<file path="src/rtl/msdf_to_bin.sv">
// msdf_to_bin: MSDF digit stream to two's-complement word converter.
// On-the-fly conversion with Q/QM registers and a one-word output stage.
module msdf_to_bin #(
    parameter int TARGET_PRECISION = 25,
    localparam int W = TARGET_PRECISION + 1
) (
    input  logic         clk,
    input  logic         rst,
    input  logic [2:0]   dataInArray_0,
    input  logic         pValidArray_0,
    output logic         readyArray_0,
    output logic [W-1:0] dataOutArray_0,
    output logic         validArray_0,
    input  logic         nReadyArray_0
);

    localparam int JW = $clog2(TARGET_PRECISION + 1);
    localparam logic [JW-1:0] J_MAX = JW'(TARGET_PRECISION);
    localparam logic [W-1:0] QM_INIT = {1'b1, {(W-1){1'b0}}};
    localparam logic [W-1:0] ONE = {{(W-1){1'b0}}, 1'b1};

    typedef enum logic {
        ACC,
        HOLD
    } state_t;

    state_t state, state_next;

    logic [W-1:0]  q, qm, q_upd, qm_upd, m;
    logic [W-1:0]  data_q;
    logic [JW-1:0] j, j_upd;
    logic [1:0]    digit;
    logic          last, take;

    assign last  = dataInArray_0[2];
    assign digit = dataInArray_0[1:0];
    assign take  = pValidArray_0 & readyArray_0;

    assign validArray_0   = (state == HOLD);
    assign dataOutArray_0 = data_q;

    // Next state and input-side ready; a held word retires when downstream is ready.
    always_comb begin
        state_next   = state;
        readyArray_0 = 1'b1;
        unique case (state)
            ACC: begin
                if (take && last) state_next = HOLD;
            end
            HOLD: begin
                readyArray_0 = nReadyArray_0;
                if (nReadyArray_0) state_next = (take && last) ? HOLD : ACC;
            end
            default: state_next = ACC;
        endcase
    end

    // State register.
    always_ff @(posedge clk) begin
        if (rst) state <= ACC;
        else     state <= state_next;
    end

    // One conversion step; digits past the converted precision leave Q/QM alone.
    always_comb begin
        m      = '0;
        q_upd  = q;
        qm_upd = qm;
        j_upd  = j;
        if (j < J_MAX) begin
            m     = ONE << (J_MAX - JW'(1) - j);
            j_upd = j + JW'(1);
            unique case (1'b1)
                (digit == 2'b01): begin
                    q_upd  = q | m;
                    qm_upd = q;
                end
                (digit == 2'b11): q_upd = qm | m;
                default:          qm_upd = qm | m;
            endcase
        end
    end

    // Converter registers and output word; a last digit publishes Q and restarts.
    always_ff @(posedge clk) begin
        if (rst) begin
            q      <= '0;
            qm     <= QM_INIT;
            j      <= '0;
            data_q <= '0;
        end else if (take) begin
            if (last) begin
                data_q <= q_upd;
                q      <= '0;
                qm     <= QM_INIT;
                j      <= '0;
            end else begin
                q  <= q_upd;
                qm <= qm_upd;
                j  <= j_upd;
            end
        end
    end

endmodule
</file>
<file path="config.mk">
export PLATFORM = asap7
export DESIGN_NAME = msdf_to_bin
export DESIGN_NICKNAME = d
export VERILOG_FILES = /design/src/rtl/msdf_to_bin.sv
export SDC_FILE = /design/constraint.sdc
export NUM_CORES = 1
export LEC_CHECK = 0
export BUFFER_PORTS_ARGS = -buffer_cell BUFx4_ASAP7_75t_R
export CELL_PAD_IN_SITES_DETAIL_PLACEMENT = 0
export CELL_PAD_IN_SITES_GLOBAL_PLACEMENT = 2
export CORE_UTILIZATION = 45
export CORNER = BC
export CTS_BUF_LIST = BUFx4_ASAP7_75t_R
export DETAILED_ROUTE_END_ITERATION = 12
export PLACE_DENSITY = 0.88
export SLEW_MARGIN = 20
export SYNTH_ARGS = -nofsm -noshare
export SYNTH_HDL_FRONTEND = slang
export SYNTH_SLANG_ARGS = --single-unit
</file>
<file path="constraint.sdc">
# times in ps, capacitances in fF
create_clock -name clk -period 600 [get_ports clk]
set_clock_uncertainty 10 [all_clocks]
set_input_delay 0 -clock clk [delete_from_list [all_inputs] [get_ports clk]]
set_output_delay 0 -clock clk [all_outputs]
set_load 5 [all_outputs]
</file>
==> results of run 1 <==
metal layers:
layer	share of wire [%]	vias to the layer above	routed length [um]
M7	0	-	0
M6	0	0	0
M5	2.0	0	34
M4	9.1	33	151
M3	48	340	796
M2	41	3050	677
M1	-	2067	-
report_power, final:
part	internal [mW]	leakage, nW	total, mW	switching, mW
Clock	0.0442	1.02	0.121	0.0768
Sequential	0.219	13.7	0.225	0.00604
Combinational	0.0376	32.0	0.0883	0.0507
cells in the mapped netlist, drive strengths merged:
| library cell | instances |
|---|---|
| OA22 | 7 |
| OAI21 | 13 |
| AND3 | 44 |
| OR5 | 10 |
| NAND3 | 1 |
| AO32 | 7 |
| AOI21 | 29 |
| OR4 | 10 |
| DFFHQN | 84 |
| AOI221 | 1 |
| OA211 | 23 |
| AOI22 | 1 |
| OAI22 | 15 |
| AO22 | 2 |
| NOR2 | 10 |
| AND2 | 34 |
| NAND2 | 17 |
| AND4 | 1 |
| BUF | 55 |
| OR3 | 25 |
| OR2 | 28 |
| AO211 | 1 |
| AO31 | 2 |
| INV | 46 |
| AO221 | 8 |
| OA21 | 24 |
| AO21 | 51 |
| AOI211 | 15 |
| OA222 | 5 |
cells by family (layout without fill, tap and decap cells):
family / after synthesis / count (layout) / synth area share, %
AO/OA/AOI/OAI: 204 / 204 / 33.9
AND/OR/NAND/NOR: 180 / 180 / 22.8
buffers and inverters: 101 / 116 / 9.45
flip-flops: 84 / 84 / 33.9
worst min-delay path, stage by stage:
cell      delay (ps)
BUFx2             10
BUFx2             12
BUFx4             26
AOI211x1          13
flip-flops by register name, summed over array words and instances (netlist names):
register / flops
dataOutArray_0: 26
j: 5
q: 26
qm: 26
validArray_0: 1
metrics by stage:
stage,area [um^2],total power [mW],worst slack (ps),cells,utilization [%]
2_1_floorplan,72.3,0.308,395,569,-
3_3_place_gp,73.8,0.319,306,642,47.1
3_5_place_dp,73.8,0.319,303,642,47.1
4_1_cts,76.6,0.436,306,676,48.8
5_1_grt,76.6,0.446,291,676,48.8
6_report,76.6,0.435,297,676,48.8
area by class of cell:
| type | count | area (um^2) |
|---|---|---|
| clock inverter | 6 | 0.408 |
| fill | 801 | 80.4 |
| clock buffer | 10 | 1.02 |
| tap | 92 | 2.68 |
| multi-input combinational | 384 | 41.0 |
| sequential | 84 | 24.5 |
| timing repair buffer | 54 | 4.96 |
| inverter | 46 | 2.03 |
timing repair:
item	CTS	global route
hold buffers	18	0
setup endpoints to repair	0	0
hold endpoints to repair	59	0
path summary, 6_finish.rpt:
kind / startpoint / endpoint / slack, ps / depth (start not counted)
min reg2reg: dataOutArray_0[4] / dataOutArray_0[4] / 25 / 1
max reg2reg: j[3] / q[19] / 297 / 5
min: rst / dataOutArray_0[9] / -5 / 4
max: j[3] / q[19] / 297 / 5
==> results.json, run 1 <==
{
  "synth_top_area_cell": "DFFHQNx1",
  "grt_util_m4_pct": 2.05,
  "synth_nets": 576,
  "dp_hpwl_mm": 1.02,
  "grt_pass1_wl_mm": 2.60,
  "rsz0062_at_grt": "no",
  "slew_headroom_pct": 42.4,
  "status": "complete, but fails checks",
  "use_m2_pct": 22.9,
  "dieArea_um2": 215,
  "routed_wl_mm": 1.66,
  "clk_pin_slew_ps": 20,
  "crit_slowest_cell": "DFFHQNx1",
  "use_m3_pct": 19.1,
  "antenna_cells": 0,
  "cpMostUsedCell": "OA21x2",
  "setup_viol": 0,
  "endpoint_kind": "flip-flop",
  "io_buffers": 34,
  "cp.arrival_ps": 329,
  "ios": 35,
  "synth_cells": 569,
  "die_x_um": 14.7,
  "busiest_layer": "M2",
  "core_area_um2": 157,
  "synth-seq-cells": 84,
  "power_density_mw_per_mm2": 5680,
  "hp-class": "input port to flip-flop",
  "cpPeakStageDelay_ps": 80,
  "cts_root_buf": "BUFx4",
  "synth_top_area_share_pct": 33.9,
  "max_freq_ghz": 3.30,
  "synth_cell_types": 37,
  "path_delay_family": "compound AO/OA/AOI/OAI gates",
  "violations": "negative hold slack",
  "period_share_pct": 50.4,
  "cap_violations": 0,
  "grt_max_degree": 37,
  "clock_sinks": 84,
  "avgRoutedWirePerCell_um": 2.46,
  "die_height_um": 14.7,
  "insertion_delay_ps": 49,
  "hold_viol_final": 2,
  "num_vias": 5490,
  "drive_above_1_share_pct": 34.2,
  "synth_top_cells_by_area": "DFFHQNx1, AO21x1, AND3x1, AOI21x1, BUFx2",
  "drv_slew": 0,
  "grt_pass1_vias": 4949,
  "cp_cell_sequence": "OR2x2 -> OA21x2 -> OA21x2 -> OA22x2 -> NOR2x1",
  "grtUsageTotal_pct": 9.60,
  "hold_ws_ps": -4.66,
  "gp_congestion": 0.582,
  "cts_tree": "done",
  "cts_post_setup_buffers_inserted": 0,
  "crit_fanout": 28,
  "irDropWorstVdd_uv": 1450,
  "syn_area_per_cell_um2": 0.127,
  "layout_common_cells": "DFFHQNx1, AO21x1, INVx1",
  "layout_commonest_cell": "DFFHQNx1",
  "worst_pin_slew_ps": 184,
  "vias_per_cell": 8.12,
  "synth_warnings": 1,
  "required_ps": 626,
  "ant_nets": 0,
  "htree_levels": 3,
  "initial_utilization_pct": 46.1,
  "cts-resized-gates": 0,
  "synth_area_um2": 72.3,
  "drc": 0,
  "critPathKind": "flip-flop to flip-flop",
  "crit_buf_inv": 0,
  "grt_remaining_overflow": 0,
  "min_period_ps": 303,
  "core.rowCount": 46,
  "yosysSeqAreaShare_pct": 33.9,
  "p_leak_nw": 46.7,
  "numCtsBuffers": 9,
  "ctsLongestPathBuffers": 2,
  "area_growth_pct": 5.89,
  "dr.pass1.iters": 4,
  "setup-tns-final_ps": 0,
  "drt_iter0_markers": 176,
  "fin_nets": 586,
  "cp-start-kind": "flip-flop"
}
Note: power is estimated with default switching activity, not from simulation.
==> run 2, diff against run 1 <==
- CORE_UTILIZATION: 45 -> 42
- PLACE_DENSITY: 0.88 -> 0.83
- clock period: 600 -> 290 ps (I/O delays scaled with it)
==> run 2 against run 1 <==
The flow now finishes without violations; hold slack improved by 6.4 ps; first-iteration DRC count is 4.5% higher; setup slack lost 260 ps; non-clock buffer count grew 12; largest cell class unchanged; critical path depth is 2 higher; die area is 6.2% higher; critical path type unchanged; routed wire length rose by 3.1%; cell count rose by 2.2%; utilization shrank 2.8 points.
==> results.json, run 2 (same netlist as run 1, synthesis figures left out) <==
{
  "status": "finished, final reports clean",
  "use_m2_pct": 22.2,
  "cts_tree": "done",
  "dr.pass1.iters": 4,
  "clk_pin_slew_ps": 19,
  "worst_pin_slew_ps": 127,
  "crit_end": "qm[9]",
  "m3_length_um": 844,
  "irDropWorstVdd_uv": 2700,
  "die_height_um": 15.1,
  "htree_levels": 3,
  "regToRegEndpoint": "qm[9]",
  "grt_remaining_overflow": 0,
  "cts-resized-gates": 0,
  "setup-tns-final_ps": 0,
  "required_ps": 322,
  "fin_ws_ps": 34.3,
  "rsz0062_at_grt": "no",
  "crit_fanout": 21,
  "pre_cts_ws_ps": 50.6,
  "pwr-share-comb_pct": 20.8,
  "gp_congestion": 0.592,
  "cp-startpoint": "j[2]",
  "critPathKind": "flip-flop to flip-flop",
  "cts_root_buf": "BUFx4",
  "avgRoutedWirePerCell_um": 2.48,
  "final_area_um2": 77.8,
  "cp.arrival_ps": 287,
  "fin_cells": 691,
  "cp-start-kind": "flip-flop",
  "dr_wl_m4_um": 161,
  "busiest_layer": "M2",
  "die_x_um": 15.1,
  "hp-class": "input port to flip-flop",
  "ctsHoldBuffers": 16,
  "drv_slew": 0,
  "p_int_mw": 0.637,
  "post_dp_cell_area_um2": 75.2,
  "insertion_delay_ps": 49,
  "ctsLongestPathBuffers": 2,
  "layout_common_cells": "DFFHQNx1, AO21x1, BUFx4",
  "dieArea_um2": 229,
  "p_sw_mw": 0.269,
  "routedLengthm2_um": 676,
  "hold_viol_final": 0,
  "pwr-share-seq_pct": 51.4,
  "fin_nets": 598,
  "reg2reg_depth": 7,
  "ios": 35,
  "core.rowCount": 48,
  "slew_headroom_pct": 60.2,
  "initial_utilization_pct": 42.7,
  "grt_util_m4_pct": 2.06,
  "grt_max_degree": 37,
  "drc": 0,
  "numCtsBuffers": 9,
  "clkPwrFrac_pct": 27.8,
  "max_freq_ghz": 3.91,
  "dp_hpwl_mm": 1.11,
  "reg2reg_from": "j[2]",
  "setup_viol": 0,
  "min_period_ps": 256,
  "r2r_setup_slack_ps": 34,
  "vias_per_cell": 8.01,
  "layout_commonest_cell": "DFFHQNx1",
  "routed_wl_mm": 1.71,
  "num_vias": 5537,
  "endpoint_kind": "flip-flop",
  "grt_pass1_wl_mm": 2.69,
  "p_leak_nw": 48.1,
  "power_density_mw_per_mm2": 11600,
  "power_mw": 0.906,
  "clock_sinks": 84,
  "grt_pass1_vias": 5107,
  "drive_above_1_share_pct": 35.5,
  "grtUsageTotal_pct": 9.35,
  "cts_post_setup_buffers_inserted": 0,
  "use_m3_pct": 18.7,
  "dp.cells": 660,
  "drt_iter0_markers": 184,
  "area_growth_pct": 7.60,
  "fillCellCount": 862,
  "core_area_um2": 169,
  "cap_violations": 0,
  "period_share_pct": 88.2,
  "antenna_cells": 0,
  "swShare_pct": 29.6,
  "ant_nets": 0,
  "io_buffers": 34
}
## run 2: cell types whose count changed in the layout (fill, tap and decap cells not counted), sizes merged
cell,before,now
BUF,64,78
INV,52,49
## run 2: cell type report
class,count,area [um^2],area share [%]
Tap cell,96,2.80,3.60
Sequential cell,84,24.5,31.5
Inverter,46,2.03,2.60
Clock inverter,3,0.190,0.244
Multi-Input combinational cell,384,41.0,52.7
Clock buffer,12,1.22,1.57
Timing Repair Buffer,66,6.09,7.83
## run 2: routing by layer
layer	vias up	part of all wire, %
M1	2090	-
M2	3054	39
M3	354	49
M4	39	9.4
M5	0	1.7
M6	0	0
M7	-	0
## run 2: how the worst min path moves through the flow
stage                                start                end  slack, ps  cells after the start
after floorplan              pValidArray_0              q[17]          7                      2
after detailed placement     nReadyArray_0       validArray_0         19                      3
after global routing         pValidArray_0               j[3]        0.5                      5
final                        pValidArray_0               j[3]          2                      5
after global placement       nReadyArray_0       validArray_0         18                      3
after CTS                 dataInArray_0[1]  dataOutArray_0[8]        0.5                      5
## run 2: power groups by stage
stage | sequential (mW) | clock (mW) | combinational (mW)
after floorplan | 0.480 | 0 | 0.158
after global routing | 0.466 | 0.268 | 0.196
after global placement | 0.482 | 0 | 0.182
after detailed placement | 0.482 | 0 | 0.183
after CTS | 0.466 | 0.256 | 0.188
final | 0.466 | 0.252 | 0.188
## run 2: through the flow
step	hold slack, ps	utilization, %
2_1_floorplan	6.65	-
4_1_cts	0.523	46.0
3_5_place_dp	18.8	44.4
3_3_place_gp	18.3	44.4
5_1_grt	0.470	46.0
6_report	1.69	46.0
## run 2: worst max-delay path, stage by stage (launching register included)
cell      delay [ps]
DFFHQNx1          66
NAND3x2           47
NAND2x1           25
AO21x1            22
BUFx3             26
OR2x2             24
AOI21x1            8
BUFx2             17
==> run 3, diff against run 2 <==
- CORE_UTILIZATION: 42 -> 45
- PLACE_DENSITY: 0.83 -> 0.88
- clock period: 290 -> 315 ps (I/O delays scaled with it)
==> run 3 against run 2 <==
Clock-buffer cell count decreased by 2; die area is 5.8% lower; setup slack improved by 12 ps; critical path type unchanged; register-to-register slack better by 12 ps; cell count fell by 0.87%; routed wire length fell by 1.2%; via count fell by 0.34%; flip-flop and latch count stayed put; hold slack better by 0.31 ps; power shrank 8.5%.
==> results.json, run 3 (same netlist as run 1, synthesis figures left out) <==
{
  "ctsLongestPathBuffers": 2,
  "drive_above_1_share_pct": 35.2,
  "rsz0062_at_grt": "no",
  "hold_viol_final": 0,
  "insertion_delay_ps": 50,
  "irDropWorstVdd_uv": 2340,
  "grtUsageTotal_pct": 9.82,
  "ctsHoldBuffers": 17,
  "core.rowCount": 46,
  "clock_sinks": 84,
  "cts_root_buf": "BUFx4",
  "status": "finished, final reports clean",
  "vias_per_cell": 8.06,
  "cp-start-kind": "flip-flop",
  "pre_cts_ws_ps": 61.7,
  "cp.arrival_ps": 294,
  "period_share_pct": 85.4,
  "antenna_cells": 0,
  "required_ps": 340,
  "worst_pin_slew_ps": 213,
  "crit_slowest_cell": "DFFHQNx1",
  "setup-tns-final_ps": 0,
  "fin_ws_ps": 46.1,
  "grt_pass1_wl_mm": 2.66,
  "hold_ws_ps": 2.00,
  "cap_violations": 0,
  "critPathKind": "flip-flop to flip-flop",
  "fin_nets": 595,
  "hp-class": "input port to flip-flop",
  "num_vias": 5518,
  "cts-resized-gates": 0,
  "path_delay_family": "compound AO/OA/AOI/OAI gates",
  "fillCellCount": 816,
  "die_height_um": 14.7,
  "gp_congestion": 0.614,
  "multi_input_area_um2": 41.0,
  "seq_area_um2": 24.5,
  "io_buffers": 34,
  "dp.cells": 652,
  "cpPeakStageDelay_ps": 74,
  "setup_viol": 0,
  "layout_commonest_cell": "DFFHQNx1",
  "htree_levels": 3,
  "drc": 0,
  "cp_cell_sequence": "NOR2x2 -> AO211x2 -> AO21x2 -> OR3x1 -> AOI21x1",
  "initial_utilization_pct": 46.1,
  "min_period_ps": 269,
  "grt_max_degree": 48,
  "clk_pin_slew_ps": 20,
  "avgRoutedWirePerCell_um": 2.47,
  "endpoint_kind": "flip-flop",
  "max_freq_ghz": 3.72,
  "drt_iter0_markers": 155,
  "numCtsBuffers": 9,
  "cts_post_setup_buffers_inserted": 0,
  "grt_remaining_overflow": 0,
  "core_area_um2": 157,
  "layout_common_cells": "DFFHQNx1, AO21x1, INVx1",
  "p_leak_nw": 47.8,
  "dp_hpwl_mm": 1.10,
  "crit_fanout": 19,
  "ios": 35,
  "power_density_mw_per_mm2": 10700,
  "drv_slew": 0,
  "area_growth_pct": 7.12,
  "fin_cells": 685,
  "dr.pass1.iters": 4,
  "grt_pass1_vias": 5094,
  "slew_headroom_pct": 33.3,
  "cts_tree": "done",
  "ant_nets": 0,
  "die_x_um": 14.7,
  "crit_buf_inv": 0,
  "dieArea_um2": 215,
  "routed_wl_mm": 1.69
}
[run 3: cell types whose count changed in the layout (fill, tap and decap cells not counted), sizes merged]
cell	before	now
BUF	78	73
INV	49	52
[run 3: tightest hold or removal path: cells and delay by family]
kind            cells  cell delay, ps
compound gates      3              45
buf+inv             2              27
[run 3: per-layer routing]
metal  vias up  part of all wire [%]  wire [um]  track usage [%]
M7           -                     0          0                0
M6           0                     0          0                0
M5           2                   2.6         44             2.42
M4          44                   9.3        157             2.53
M3         337                    48        811             19.5
M2        3050                    40        678             23.1
M1        2085                     -          -                -
[run 3: area by class of cell]
cell class | count | share of cell area, %
Multi-Input combinational cell | 384 | 52.9
Timing Repair Buffer | 63 | 7.58
Inverter | 46 | 2.62
Sequential cell | 84 | 31.6
Tap cell | 92 | 3.46
Clock inverter | 6 | 0.489
Clock buffer | 10 | 1.32
[run 3: stage by stage]
stage | area [um^2] | power (mW) | utilization [%]
global route | 77.5 | 0.852 | 49.4
detailed placement | 74.8 | 0.612 | 47.7
floorplan | 72.3 | 0.587 | -
finish | 77.5 | 0.829 | 49.4
CTS | 77.5 | 0.833 | 49.4
global placement | 74.8 | 0.611 | 47.7
[run 3: worst paths after layout]
kind                            slack, ps                end              start  depth (start not counted)
worst max-delay path                   46             qm[24]               j[4]                          5
worst min-delay path                    2               j[1]      pValidArray_0                          5
worst max register to register         46             qm[24]               j[4]                          5
worst min register to register         26  dataOutArray_0[4]  dataOutArray_0[4]                          1
[run 3: power by group]
| group | switching [mW] | total, mW | internal (mW) |
|---|---|---|---|
| registers | 0.0100 | 0.428 | 0.418 |
| clock network | 0.144 | 0.227 | 0.0828 |
| logic | 0.0992 | 0.174 | 0.0745 |
